===== src/rtl/div_pkg.sv =====
// Shared definitions for the multi-cycle restoring divider (div_unit).
// Optional build macro DIV_FASTPATH_EN: see div_unit.sv.
package div_pkg;

  localparam int DIV_WIDTH   = 32;
  localparam int DIV_LATENCY = 35;

  // Quotient returned when the divisor is zero
  localparam logic [DIV_WIDTH-1:0] DIV_ZERO_QUOT = {DIV_WIDTH{1'b1}};

  typedef enum logic [2:0] {
    IDLE = 3'd0,
    PREP = 3'd1,
    CALC = 3'd2,
    FIX  = 3'd3,
    DONE = 3'd4
  } div_state_t;

endpackage


===== src/rtl/div_step.sv =====
// One restoring division iteration: shift {rem, q} left by one, trial-subtract
// the divisor and keep the difference when it does not go negative.
module div_step #(
  parameter int WIDTH = 32
) (
  input  logic [WIDTH-1:0] rem,
  input  logic [WIDTH-1:0] q,
  input  logic [WIDTH-1:0] divisor,
  output logic [WIDTH-1:0] rem_next,
  output logic [WIDTH-1:0] q_next
);

  logic [WIDTH:0] shifted_s;
  logic [WIDTH:0] trial_s;

  // Trial subtraction on WIDTH+1 bits so the borrow shows up in the MSB
  always_comb begin
    shifted_s = {rem, q[WIDTH-1]};
    trial_s   = shifted_s - {1'b0, divisor};
    if (!trial_s[WIDTH]) begin
      rem_next = trial_s[WIDTH-1:0];
      q_next   = {q[WIDTH-2:0], 1'b1};
    end else begin
      rem_next = shifted_s[WIDTH-1:0];
      q_next   = {q[WIDTH-2:0], 1'b0};
    end
  end

endmodule


===== src/rtl/div_unit.sv =====
// Multi-cycle radix-2 restoring divider for MIPS DIV/DIVU.
// quotient -> LO, remainder -> HI; results held until the next operation.
// Build macro DIV_FASTPATH_EN: when defined, |dividend| < |divisor| skips the
// iteration phase (3-cycle latency, identical results).
import div_pkg::*;

module div_unit #(
  parameter int WIDTH = DIV_WIDTH,
  parameter int CNT_W = 6
) (
  input  logic             clk,
  input  logic             reset,
  input  logic             start,
  input  logic             is_signed,
  input  logic [WIDTH-1:0] dividend,
  input  logic [WIDTH-1:0] divisor,
  input  logic             cancel,
  output logic             busy,
  output logic             done,
  output logic [WIDTH-1:0] quotient,
  output logic [WIDTH-1:0] remainder,
  output logic             div_by_zero
);

  div_state_t       state_r;
  div_state_t       state_next_s;
  logic [WIDTH-1:0] dvd_r;
  logic [WIDTH-1:0] dvs_r;
  logic [WIDTH-1:0] rem_r;
  logic [WIDTH-1:0] q_r;
  logic [CNT_W-1:0] cnt_r;
  logic             sgn_r;
  logic             neg_q_r;
  logic             neg_r_r;
  logic [WIDTH-1:0] abs_dvd_s;
  logic [WIDTH-1:0] abs_dvs_s;
  logic [WIDTH-1:0] step_rem_s;
  logic [WIDTH-1:0] step_q_s;
  logic             dvs_zero_s;
  logic             fast_s;

  div_step #(.WIDTH(WIDTH)) u_step (
    .rem      (rem_r),
    .q        (q_r),
    .divisor  (dvs_r),
    .rem_next (step_rem_s),
    .q_next   (step_q_s)
  );

  // Operand magnitudes from the captured raw operands (used during PREP)
  always_comb begin
    abs_dvd_s  = (sgn_r && dvd_r[WIDTH-1]) ? ({WIDTH{1'b0}} - dvd_r) : dvd_r;
    abs_dvs_s  = (sgn_r && dvs_r[WIDTH-1]) ? ({WIDTH{1'b0}} - dvs_r) : dvs_r;
    dvs_zero_s = (dvs_r == {WIDTH{1'b0}});
`ifdef DIV_FASTPATH_EN
    fast_s     = (abs_dvd_s < abs_dvs_s);
`else
    fast_s     = 1'b0;
`endif
  end

  // Next-state logic; cancel wins over every completion path
  always_comb begin
    state_next_s = state_r;
    case (state_r)
      IDLE: begin
        if (start && !cancel) state_next_s = PREP;
        else                  state_next_s = IDLE;
      end
      PREP: begin
        if (cancel)          state_next_s = IDLE;
        else if (dvs_zero_s) state_next_s = DONE;
        else if (fast_s)     state_next_s = FIX;
        else                 state_next_s = CALC;
      end
      CALC: begin
        if (cancel)                              state_next_s = IDLE;
        else if (cnt_r == CNT_W'(WIDTH - 1))     state_next_s = FIX;
        else                                     state_next_s = CALC;
      end
      FIX: begin
        if (cancel) state_next_s = IDLE;
        else        state_next_s = DONE;
      end
      DONE:    state_next_s = IDLE;
      default: state_next_s = IDLE;
    endcase
  end

  // State register plus registered busy/done status decoded from next state
  always_ff @(posedge clk) begin
    if (reset) begin
      state_r <= IDLE;
      busy    <= 1'b0;
      done    <= 1'b0;
    end else begin
      state_r <= state_next_s;
      busy    <= (state_next_s != IDLE) && (state_next_s != DONE);
      done    <= (state_next_s == DONE);
    end
  end

  // Operand capture, iteration datapath and result registers
  always_ff @(posedge clk) begin
    if (reset) begin
      dvd_r       <= {WIDTH{1'b0}};
      dvs_r       <= {WIDTH{1'b0}};
      rem_r       <= {WIDTH{1'b0}};
      q_r         <= {WIDTH{1'b0}};
      cnt_r       <= {CNT_W{1'b0}};
      sgn_r       <= 1'b0;
      neg_q_r     <= 1'b0;
      neg_r_r     <= 1'b0;
      quotient    <= {WIDTH{1'b0}};
      remainder   <= {WIDTH{1'b0}};
      div_by_zero <= 1'b0;
    end else begin
      case (state_r)
        IDLE: begin
          if (start && !cancel) begin
            dvd_r       <= dividend;
            dvs_r       <= divisor;
            sgn_r       <= is_signed;
            div_by_zero <= 1'b0;
          end
        end
        PREP: begin
          if (!cancel) begin
            neg_q_r <= sgn_r & (dvd_r[WIDTH-1] ^ dvs_r[WIDTH-1]);
            neg_r_r <= sgn_r & dvd_r[WIDTH-1];
            dvs_r   <= abs_dvs_s;
            cnt_r   <= {CNT_W{1'b0}};
            if (dvs_zero_s) begin
              // Zero divisor: all-ones quotient, dividend passed through raw
              quotient    <= DIV_ZERO_QUOT;
              remainder   <= dvd_r;
              div_by_zero <= 1'b1;
            end else if (fast_s) begin
              q_r   <= {WIDTH{1'b0}};
              rem_r <= abs_dvd_s;
            end else begin
              q_r   <= abs_dvd_s;
              rem_r <= {WIDTH{1'b0}};
            end
          end
        end
        CALC: begin
          rem_r <= step_rem_s;
          q_r   <= step_q_s;
          cnt_r <= cnt_r + CNT_W'(1);
        end
        FIX: begin
          if (!cancel) begin
            quotient  <= neg_q_r ? ({WIDTH{1'b0}} - q_r)   : q_r;
            remainder <= neg_r_r ? ({WIDTH{1'b0}} - rem_r) : rem_r;
          end
        end
        default: begin
          // DONE: results already registered, nothing to update
        end
      endcase
    end
  end

endmodule


===== config.mk =====
export PLATFORM = asap7
export DESIGN_NAME = div_unit
export DESIGN_NICKNAME = d
export VERILOG_FILES = /design/src/rtl/div_pkg.sv /design/src/rtl/div_step.sv /design/src/rtl/div_unit.sv
export SDC_FILE = /design/constraint.sdc
export NUM_CORES = 1
export LEC_CHECK = 0
export ABC_AREA = 1
export BUFFER_PORTS_ARGS = -buffer_cell BUFx2_ASAP7_75t_R
export CAP_MARGIN = 20
export CORE_ASPECT_RATIO = 0.75
export CORE_MARGIN = 1.5
export CORE_UTILIZATION = 53
export CORNER = BC
export DETAILED_ROUTE_END_ITERATION = 7
export PLACE_DENSITY = 0.73
export SLEW_MARGIN = 20
export SYNTH_ARGS = -nofsm -noshare
export SYNTH_HDL_FRONTEND = slang
export SYNTH_SLANG_ARGS = --single-unit
export TNS_END_PERCENT = 50

===== constraint.sdc =====
# times in ps, capacitances in fF
create_clock -name clk -period 415 [get_ports clk]
set_clock_uncertainty 15 [all_clocks]
set_input_delay 41.5 -clock clk [delete_from_list [all_inputs] [get_ports clk]]
set_output_delay 41.5 -clock clk [all_outputs]
set_load 10 [all_outputs]

==> results of run 1 <==
-- layout make-up --
cell class	instances	area, um2
multi-input combinational	1556	165
tap	136	3.97
fill	2445	190
clock buffer	17	4.23
inverter	309	13.7
sequential	206	60.1
timing repair buffer	275	21.2
clock inverter	4	0.569
-- placed cells by master (no fill, tap or decap), drive strengths merged, types with 3 or more instances in the layout --
cell,instances
INV,312
BUF,292
NOR2,271
NAND2,250
DFFHQN,206
AOI21,188
OAI21,170
AO21,159
OA21,125
AND2,94
AND3,68
XOR2,67
XNOR2,30
NAND3,24
OR4,14
OA211,14
AOI221,13
NOR3,12
AOI211,12
OAI22,9
OR2,7
AND4,7
OR5,6
OA22,5
OR3,3
-- worst max path at each step --
| stage | endpoint | depth (start not counted) |
|---|---|---|
| floorplan | rem_r[24]$_SDFFE_PP0P_ | 15 |
| global route | rem_r[31]$_SDFFE_PP0P_ | 13 |
| finish | rem_r[31]$_SDFFE_PP0P_ | 13 |
| global placement | rem_r[24]$_SDFFE_PP0P_ | 13 |
| detailed placement | rem_r[24]$_SDFFE_PP0P_ | 13 |
| CTS | rem_r[31]$_SDFFE_PP0P_ | 13 |
-- sequential cells by signal, indices dropped and copies added, names as in the netlist --
name / flops
busy: 1
rem_r: 32
sgn_r: 1
state_r: 2
neg_r_r: 1
dvs_r: 32
cnt_r: 6
dvd_r: 32
neg_q_r: 1
q_r: 32
div_by_zero: 1
quotient: 32
done: 1
remainder: 32
-- worst min-delay path, cell delays in order --
cell and delay (ps):
BUFx2 11, BUFx2 12, BUFx2 12, OA21x2 15
-- timing repair --
item,in CTS,in global routing
hold buffers,108,0
endpoints found under the hold margin,65,0
endpoints found under the setup margin,0,0
-- layer usage --
metal | GRT usage | up-vias | part of all wire | routed length, um
M2 | 0.311 | 10500 | 0.41 | 2530
M3 | 0.205 | 1280 | 0.42 | 2570
M1 | - | 7418 | - | -
M7 | 0 | - | 0 | 0
M4 | 0.0514 | 92 | 0.16 | 981
M5 | 0.0138 | 0 | 0.018 | 109
M6 | 0 | 0 | 0 | 0
-- cell families (layout without fill, tap and decap cells) --
family	after synthesis	count (layout)	share of synthesized area
AND/OR/NAND/NOR	756	756	0.285
AO/OA/AOI/OAI	700	700	0.313
buffers and inverters	432	605	0.0953
flip-flops	206	206	0.242
XOR/XNOR	97	97	0.0630
adder cells (fa/ha/maj)	3	3	0.00188
-- power groups by stage --
| stage | clock network (W) | logic [W] | registers, W |
|---|---|---|---|
| CTS | 0.000572 | 0.000659 | 0.000848 |
| global placement | 0 | 0.000632 | 0.000871 |
| global route | 0.000593 | 0.000687 | 0.000850 |
| detailed placement | 0 | 0.000635 | 0.000872 |
| floorplan | 0 | 0.000563 | 0.000856 |
| finish | 0.000574 | 0.000663 | 0.000848 |
-- through the flow --
stage | worst slack [ps] | utilization
CTS | 58.4 | 0.586
floorplan | 89.9 | -
global route | 36.0 | 0.586
detailed placement | 62.6 | 0.559
finish | 47.5 | 0.586
global placement | 69.0 | 0.558
==> run metrics, run 1 <==
Period minus WS final=367 ps; Site Rows=about 70; Synth warnings=1; DR vias=slightly below 20000; share of power burned in registers=0.407; setup tns final=0 ps; Final Non-Filler Cells=around 2500; Overall Power=approximately 0.0021 W; Yosys top cell area share=0.242; critical path cell sequence=INVx1, FAx1, INVx1, NAND3x1, AOI21x1, NAND2x1, AOI21x1, OAI21x1, NAND3x1, NAND2x2, NAND2x1, OAI21x1, AOI21x1; clock slew at reported path FFs=14 ps; main flop type after synthesis=DFFHQNx1; FF-to-FF path depth=13; CP most frequent cell=AOI21x1; startpoint types=flip-flop; max_slew headroom=0.468; Seq/Total Area, Yosys=0.242; r2r startpoint=rem_r[0]$_SDFFE_PP0P_; Diodes inserted=0; area grow syn2layout=8.10%; Fmax=about 2700 MHz; final worst-path cycle share=0.885; Num CTS Buffers=13; Netlist Area Pre-Place=248 um2; Largest delay share family, worst path=simple AND/OR/NAND/NOR gates; first-pass GRT wire length=9.37 mm; async set-or-reset flop fraction in the synthesized netlist=0; largest net degree at the start of global routing=68; I/O Pins=between 100 and 150; Layout Nets=approximately 2400; LEAKAGE=approximately 180 nW; Unique masters post-synth=42; TritonCTS clock tree=done; critical path class=flip-flop to flip-flop; Placed Area=between 200 and 300 um2; Worst Max-Slew Pin Slew=between 150 and 200 ps; Placed Instances=between 2000 and 2500; PostCTS Resize Cnt=0; # DRC=0; worst path arrival time=about 400 ps; Final Cell Area=~270 um2; outcome=finished, final reports clean; Worst Setup SP=rem_r[0]$_SDFFE_PP0P_; Routed wire per std cell=about 2.5 um; starting density of the core=0.542; dpl hpwl=a little under 5 mm; flops & latches, synth=just over 200; die height=between 20 and 25 um; Die X=around 28 um; antenna viol nets, final=0; area leader, netlist=DFFHQNx1; internal reg-to-reg setup slack=between 40 and 50 ps; Mapped Nets=2264; core area=between 400 and 500 um2; switching pwr=about 0.00073 W; commonest cells in the netlist=296 x INVx1, 264 x NOR2x1, 232 x NAND2x1; Port Buffer Count=approximately 140; HP Start=dividend[3]; Die Area=609 um2; Int Pwr=between 0.001 and 0.0015 W; Clock Tree Buf Depth=3; placer congestion estimate=around 0.62; RSZ-0062 raised after global routing=no; Critical Path Fanout Max=17; Avg Inst Size Synth=0.113 um2; drt first-iter violations=between 200 and 250; most frequent cell after synthesis=INVx1; P per Cell Area=between 7000 and 8000 nW/um2; type of the worst min-delay path=input port to flip-flop; clk sink count=approximately 200; Max VDD drop=~0.0032 V; vias in the first global route=around 17000; Max Transition Viols Final=0; ranking of synthesized cells by area=DFFHQNx1 24%, NOR2x1 9.3%, AOI21x1 8.8%; clock root cell=BUFx8; Reg2Reg Capture Point=rem_r[31]$_SDFFE_PP0P_; share of cells above drive strength 1=0.286; Sw Ratio=0.350; H-tree Lvls=1; postcts setup bufs=0; Clock Power Share=0.275; Comb power frac=0.318; final hold vios=0; total track usage=0.119; Hold Path Stages=4; via/cell ratio=between 7 and 8; Hold EP=dvd_r[3]$_SDFFE_PP0P_; First-pass DRT Iterations=4; Slowest-stage cell, CP=DFFHQNx1; hold_ws=approximately 2 ps; # setup viols final=0; Worst Path Required=~450 ps; WP buf/inv=2; Post-Syn Instances=2194; slowest stage delay, CP=roughly 56 ps; drt total wl=just over 6 mm; max-capacitance violation count=0; later-pin clock latency in the skew report=roughly 63 ps; crit end category=flip-flop; gr ovfl total=0
No activity file was read; power rests on OpenSTA's default activity.
==> inputs of run 2 (changes only) <==
--- a/config.mk
+++ b/config.mk
@@ -5,7 +5,6 @@
 export SDC_FILE = /design/constraint.sdc
 export NUM_CORES = 1
 export LEC_CHECK = 0
-export ABC_AREA = 1
 export BUFFER_PORTS_ARGS = -buffer_cell BUFx2_ASAP7_75t_R
 export CAP_MARGIN = 20
 export CORE_ASPECT_RATIO = 0.75
@@ -13,7 +12,7 @@
 export CORE_UTILIZATION = 53
 export CORNER = BC
 export DETAILED_ROUTE_END_ITERATION = 7
-export PLACE_DENSITY = 0.73
+export PLACE_DENSITY = 0.74
 export SLEW_MARGIN = 20
 export SYNTH_ARGS = -nofsm -noshare
 export SYNTH_HDL_FRONTEND = slang
==> run metrics, run 2 <==
outcome=finished, violations left; failing checks=hold timing; main combinational cell family by area after synthesis=compound AO/OA/AOI/OAI gates; Die X=about 26 um; Final Non-Filler Cells=2012; worst path arrival time=432 ps; area leader, netlist=DFFHQNx1; clock slew at reported path FFs=approximately 20 ps; main flop type after synthesis=DFFHQNx1; Unique masters post-synth=37; Max Transition Viols Final=0; FF-to-FF path depth=13; max_slew headroom=0.252; share of cells above drive strength 1=0.407; Hold EP=dvs_r[18]$_SDFFE_PP0P_; sequential cell area=60.1 um2; Avg Inst Size Synth=0.122 um2; drt first-iter violations=about 410; placer congestion estimate=about 0.60; Reg2Reg Capture Point=rem_r[0]$_SDFFE_PP0P_; RSZ-0062 raised after global routing=no; first-pass GRT wire length=~7.7 mm; critical path class=flip-flop to flip-flop; Critical Path Fanout Max=19; # DRC=0; Seq/Total Area, Yosys=0.280; vias in the first global route=around 15000; gr ovfl total=0; First-pass DRT Iterations=6; Worst Max-Slew Pin Slew=around 240 ps; # setup viols final=0; starting density of the core=0.535; Netlist Area Pre-Place=around 210 um2; most common cell after layout, fill and taps aside=BUFx2; internal reg-to-reg setup slack=19 ps; area grow syn2layout=7.99%; clk sink count=approximately 200; hold_ws=-3.45 ps; dpl hpwl=roughly 3.6 mm; Yosys top cell area share=0.280; Site Rows=64; final worst-path cycle share=0.954; Worst Path Required=~450 ps; Mapped Nets=roughly 1800; Num CTS Buffers=13; die height=~20 um; Placed Instances=1916; Clock Tree Buf Depth=3; later-pin clock latency in the skew report=64 ps; Routed wire per std cell=roughly 2.5 um; startpoint types=flip-flop; clock root cell=BUFx8; Diodes inserted=0; H-tree Lvls=1; Period minus WS final=396 ps; antenna viol nets, final=0; I/O Pins=136; TritonCTS clock tree=done; largest net degree at the start of global routing=94; commonest cells in the netlist=206 x DFFHQNx1, 205 x INVx1, 143 x AO21x1; async set-or-reset flop fraction in the synthesized netlist=0; total track usage=0.108; r2r startpoint=dvs_r[0]$_SDFFE_PP0P_; Die Area=~540 um2; PostCTS Resize Cnt=0; post-synthesis adder-cell area fraction=0.00951; commonest non-fill, non-tap cells in the layout=211 x BUFx2, 206 x DFFHQNx1, 204 x INVx1; setup tns final=0 ps; max-capacitance violation count=0; drt total wl=roughly 5.0 mm; final hold vios=1; via/cell ratio=~8.3; xor and xnor area share after synthesis=0.113; Max VDD drop=~0.0039 V; HP Start=reset; Fill cells=slightly above 2000; post-synthesis simple-gate area fraction=0.210; Port Buffer Count=roughly 140; Synth warnings=1; LEAKAGE=between 150 and 200 nW; ranking of synthesized cells by area=DFFHQNx1 28%, XNOR2x2 9.5%, OA211x2 7.1%; type of the worst min-delay path=input port to flip-flop; Hold Path Stages=3; P per Cell Area=between 8000 and 9000 nW/um2; Fmax=between 2000 and 3000 MHz; DR vias=16700; multi-input logic area=between 100 and 150 um2; Hold Buf Count CTS=76; flops & latches, synth=206; most frequent cell after synthesis=DFFHQNx1; postcts setup bufs=0; Post-Syn Instances=approximately 1800; Layout Nets=~1900; core area=between 400 and 500 um2; post-synthesis compound-gate area fraction=0.297; crit end category=flip-flop
-- run 2: changes by cell type after synthesis, moves of 38 or more --
cell,change
OAI21x1,-136
XOR2x2,-43
XNOR2x2,+103
INVx1,-91
OR3x1,+43
OA211x2,+117
OA21x2,-69
BUFx2,+39
NAND2x1,-104
AOI211x1,+40
AO32x1,+38
NOR2x1,-226
AO221x1,+41
AOI21x1,-173
-- run 2: critical path, cell delays in order (launching register included) --
cell and delay (ps):
DFFHQNx1 49, INVx1 21, NAND2x1 15, FAx1 22
MAJx2 26, NOR2x1 10, AO22x1 24, AO211x2 31
AO32x1 32, AO32x1 32, NOR2x1 15, BUFx3 30
OR5x1 40, NAND3x1 14
-- run 2: worst max path at each step --
stage | from | to | slack [ps] | cells past startpoint
final | dvs_r[0]$_SDFFE_PP0P_ | rem_r[0]$_SDFFE_PP0P_ | 19 | 13
after floorplan | dvs_r[0]$_SDFFE_PP0P_ | rem_r[25]$_SDFFE_PP0P_ | 51 | 14
after global routing | dvs_r[0]$_SDFFE_PP0P_ | rem_r[0]$_SDFFE_PP0P_ | 8 | 13
after CTS | dvs_r[0]$_SDFFE_PP0P_ | rem_r[28]$_SDFFE_PP0P_ | 25 | 13
after global placement | dvs_r[0]$_SDFFE_PP0P_ | rem_r[19]$_SDFFE_PP0P_ | 28 | 13
after detailed placement | dvs_r[0]$_SDFFE_PP0P_ | rem_r[28]$_SDFFE_PP0P_ | 23 | 13
-- run 2: cell families after synthesis --
| kind of cell | after synthesis |
|---|---|
| compound gates | 544 |
| xor+xnor | 151 |
| fa+ha+maj | 15 |
| buf+inv | 346 |
| flops | 206 |
| simple gates | 494 |
-- run 2: layer usage --
metal	wire length (um)	vias up	GRT usage
M7	0	-	0
M6	0	0	0
M5	112	0	0.0153
M4	555	119	0.0272
M3	2360	1102	0.216
M2	1960	9108	0.265
M1	-	6369	-
-- run 2: per-stage QoR --
step                area, um2  setup WS, ps  hold WS (ps)  power (W)  utilization
global route              232          8.05        0.0776    0.00204        0.578
finish                    232          18.9         -3.45    0.00200        0.578
detailed placement        222          22.9          25.1    0.00141        0.552
floorplan                 215          50.9          24.0    0.00134            -
global placement          222          28.1          25.3    0.00141        0.552
CTS                       232          25.4        0.0373    0.00199        0.578
-- run 2: power breakdown --
part,total (W),switching [W],internal (W)
logic,0.000568,0.000279,0.000289
clock network,0.000583,0.000281,0.000302
registers,0.000844,0.0000497,0.000795
-- run 2: area by class of cell --
cell class                 count  area share
tap                          128      0.0161
multi-input combinational   1204       0.583
sequential                   206       0.259
clock buffer                  16      0.0190
clock inverter                 4     0.00151
inverter                     205      0.0387
timing repair buffer         249      0.0824
==> inputs of run 3 (changes only) <==
--- a/config.mk
+++ b/config.mk
@@ -9,10 +9,10 @@
 export CAP_MARGIN = 20
 export CORE_ASPECT_RATIO = 0.75
 export CORE_MARGIN = 1.5
-export CORE_UTILIZATION = 53
+export CORE_UTILIZATION = 50
 export CORNER = BC
 export DETAILED_ROUTE_END_ITERATION = 7
-export PLACE_DENSITY = 0.74
+export PLACE_DENSITY = 0.7
 export SLEW_MARGIN = 20
 export SYNTH_ARGS = -nofsm -noshare
 export SYNTH_HDL_FRONTEND = slang
==> run metrics, run 3 (synthesis gave the netlist of run 2 again) <==
Critical Path Fanout Max=32; area grow syn2layout=8.35%; Fill cells=between 2000 and 2500; Largest delay share family, worst path=simple AND/OR/NAND/NOR gates; Site Rows=66; Num CTS Buffers=13; critical path cell sequence=AND3x1, AND3x1, AND5x2, AND5x2, AND3x2, AND3x4, NOR2x1, OR4x1, BUFx6f, AO221x1, INVx1; Final Cell Area=about 230 um2; later-pin clock latency in the skew report=62 ps; final hold vios=0; Hold Path Stages=4; dpl hpwl=between 3 and 4 mm; M3 Wirelength=approximately 2.3 mm; Clock Tree Buf Depth=3; core area=around 430 um2; Die X=~27 um; H-tree Lvls=1; setup tns final=0 ps; critical path class=flip-flop to flip-flop; # DRC=0; WP buf/inv=2; gr ovfl total=0; Diodes inserted=0; wl on M2=~2.1 mm; outcome=finished, final reports clean; share of cells above drive strength 1=0.409; Worst Path Required=approximately 450 ps; Max Transition Viols Final=0; Routed wire per std cell=2.44 um; starting density of the core=0.505; FF-to-FF path depth=11; Fmax=approximately 2500 MHz; worst path arrival time=approximately 440 ps; vias in the first global route=14700; via/cell ratio=around 8.2; max_slew headroom=0.445; Slowest-stage cell, CP=DFFHQNx1; Worst Max-Slew Pin Slew=approximately 180 ps; # setup viols final=0; drt first-iter violations=~400; total track usage=0.102; clk sink count=between 200 and 250; TritonCTS clock tree=done; RSZ-0062 raised after global routing=no; antenna viol nets, final=0; I/O Pins=136; most common cell after layout, fill and taps aside=BUFx2; Layout Nets=approximately 2000; Max VDD drop=between 0.003 and 0.004 V; slowest stage delay, CP=approximately 50 ps; P per Cell Area=around 8600 nW/um2; First-pass DRT Iterations=4; M4 Wirelength=~460 um; die height=between 20 and 25 um; Stages on worst setup path=11; first-pass GRT wire length=between 7 and 8 mm; LEAKAGE=between 150 and 200 nW; final core occ=0.547; max-capacitance violation count=0; placer congestion estimate=0.584; Die Area=about 560 um2; clock slew at reported path FFs=~15 ps; internal reg-to-reg setup slack=between 15 and 20 ps; crit end category=flip-flop; clock root cell=BUFx8; DR vias=~17000; commonest non-fill, non-tap cells in the layout=212 x BUFx2, 206 x DFFHQNx1, 204 x INVx1; type of the worst min-delay path=input port to flip-flop; Port Buffer Count=between 100 and 150; Placed Area=roughly 220 um2; startpoint types=flip-flop; largest net degree at the start of global routing=65; drt total wl=~4.9 mm; highest metal used=M5; final worst-path cycle share=0.959; Period minus WS final=about 400 ps
## run 3: cell types whose count changed in the layout (fill, tap and decap cells not counted), sizes merged
cell | previous run | this run
BUF | 265 | 273
INV | 209 | 206
## run 3: cell type report
class | count | area (um2) | area share
Clock buffer | 17 | 4.75 | 0.0204
Clock inverter | 1 | 0.102 | 0.000439
Inverter | 205 | 8.98 | 0.0386
Multi-Input combinational cell | 1204 | 135 | 0.581
Sequential cell | 206 | 60.1 | 0.258
Tap cell | 132 | 3.85 | 0.0165
Timing Repair Buffer | 256 | 19.7 | 0.0845
## run 3: power by group
part	internal, W	leakage (nW)	switching (W)
clock	0.000325	4.80	0.000275
sequential	0.000795	33.8	0.0000473
combinational	0.000289	126	0.000278
## run 3: path summary, 6_finish.rpt
path                                                   to                       from
worst max-delay path             quotient[7]$_SDFFE_PP0P_      dvs_r[0]$_SDFFE_PP0P_
worst min-delay path                dvs_r[3]$_SDFFE_PP0P_                 divisor[3]
worst max register to register   quotient[7]$_SDFFE_PP0P_      dvs_r[0]$_SDFFE_PP0P_
worst min register to register  remainder[2]$_SDFFE_PP0P_  remainder[2]$_SDFFE_PP0P_
## run 3: metrics by stage
step,hold WS (ps),cells,setup WS [ps],total power [W]
finish,2.42,2021,16.9,0.00201
global route,1.10,2021,7.75,0.00206
CTS,0.00504,2021,23.8,0.00201
detailed placement,25.8,1926,21.0,0.00142
global placement,25.9,1926,26.8,0.00141
floorplan,24.0,1756,50.9,0.00134
## run 3: metal layers
metal	GRT usage	vias up
M7	0	-
M1	-	6381
M4	0.0198	125
M2	0.259	9047
M3	0.200	969
M5	0.0162	0
M6	0	0
## run 3: repair_timing
action,in CTS,in global routing
endpoints found under the hold margin,43,0
hold buffers,77,0
setup buffers,0,0
resized for setup,0,0
## run 3: tightest hold or removal path: cells and delay by family
family	cells	cell delay (ps)
AO/OA/AOI/OAI	2	27
buffers and inverters	1	10
AND/OR/NAND/NOR	1	13
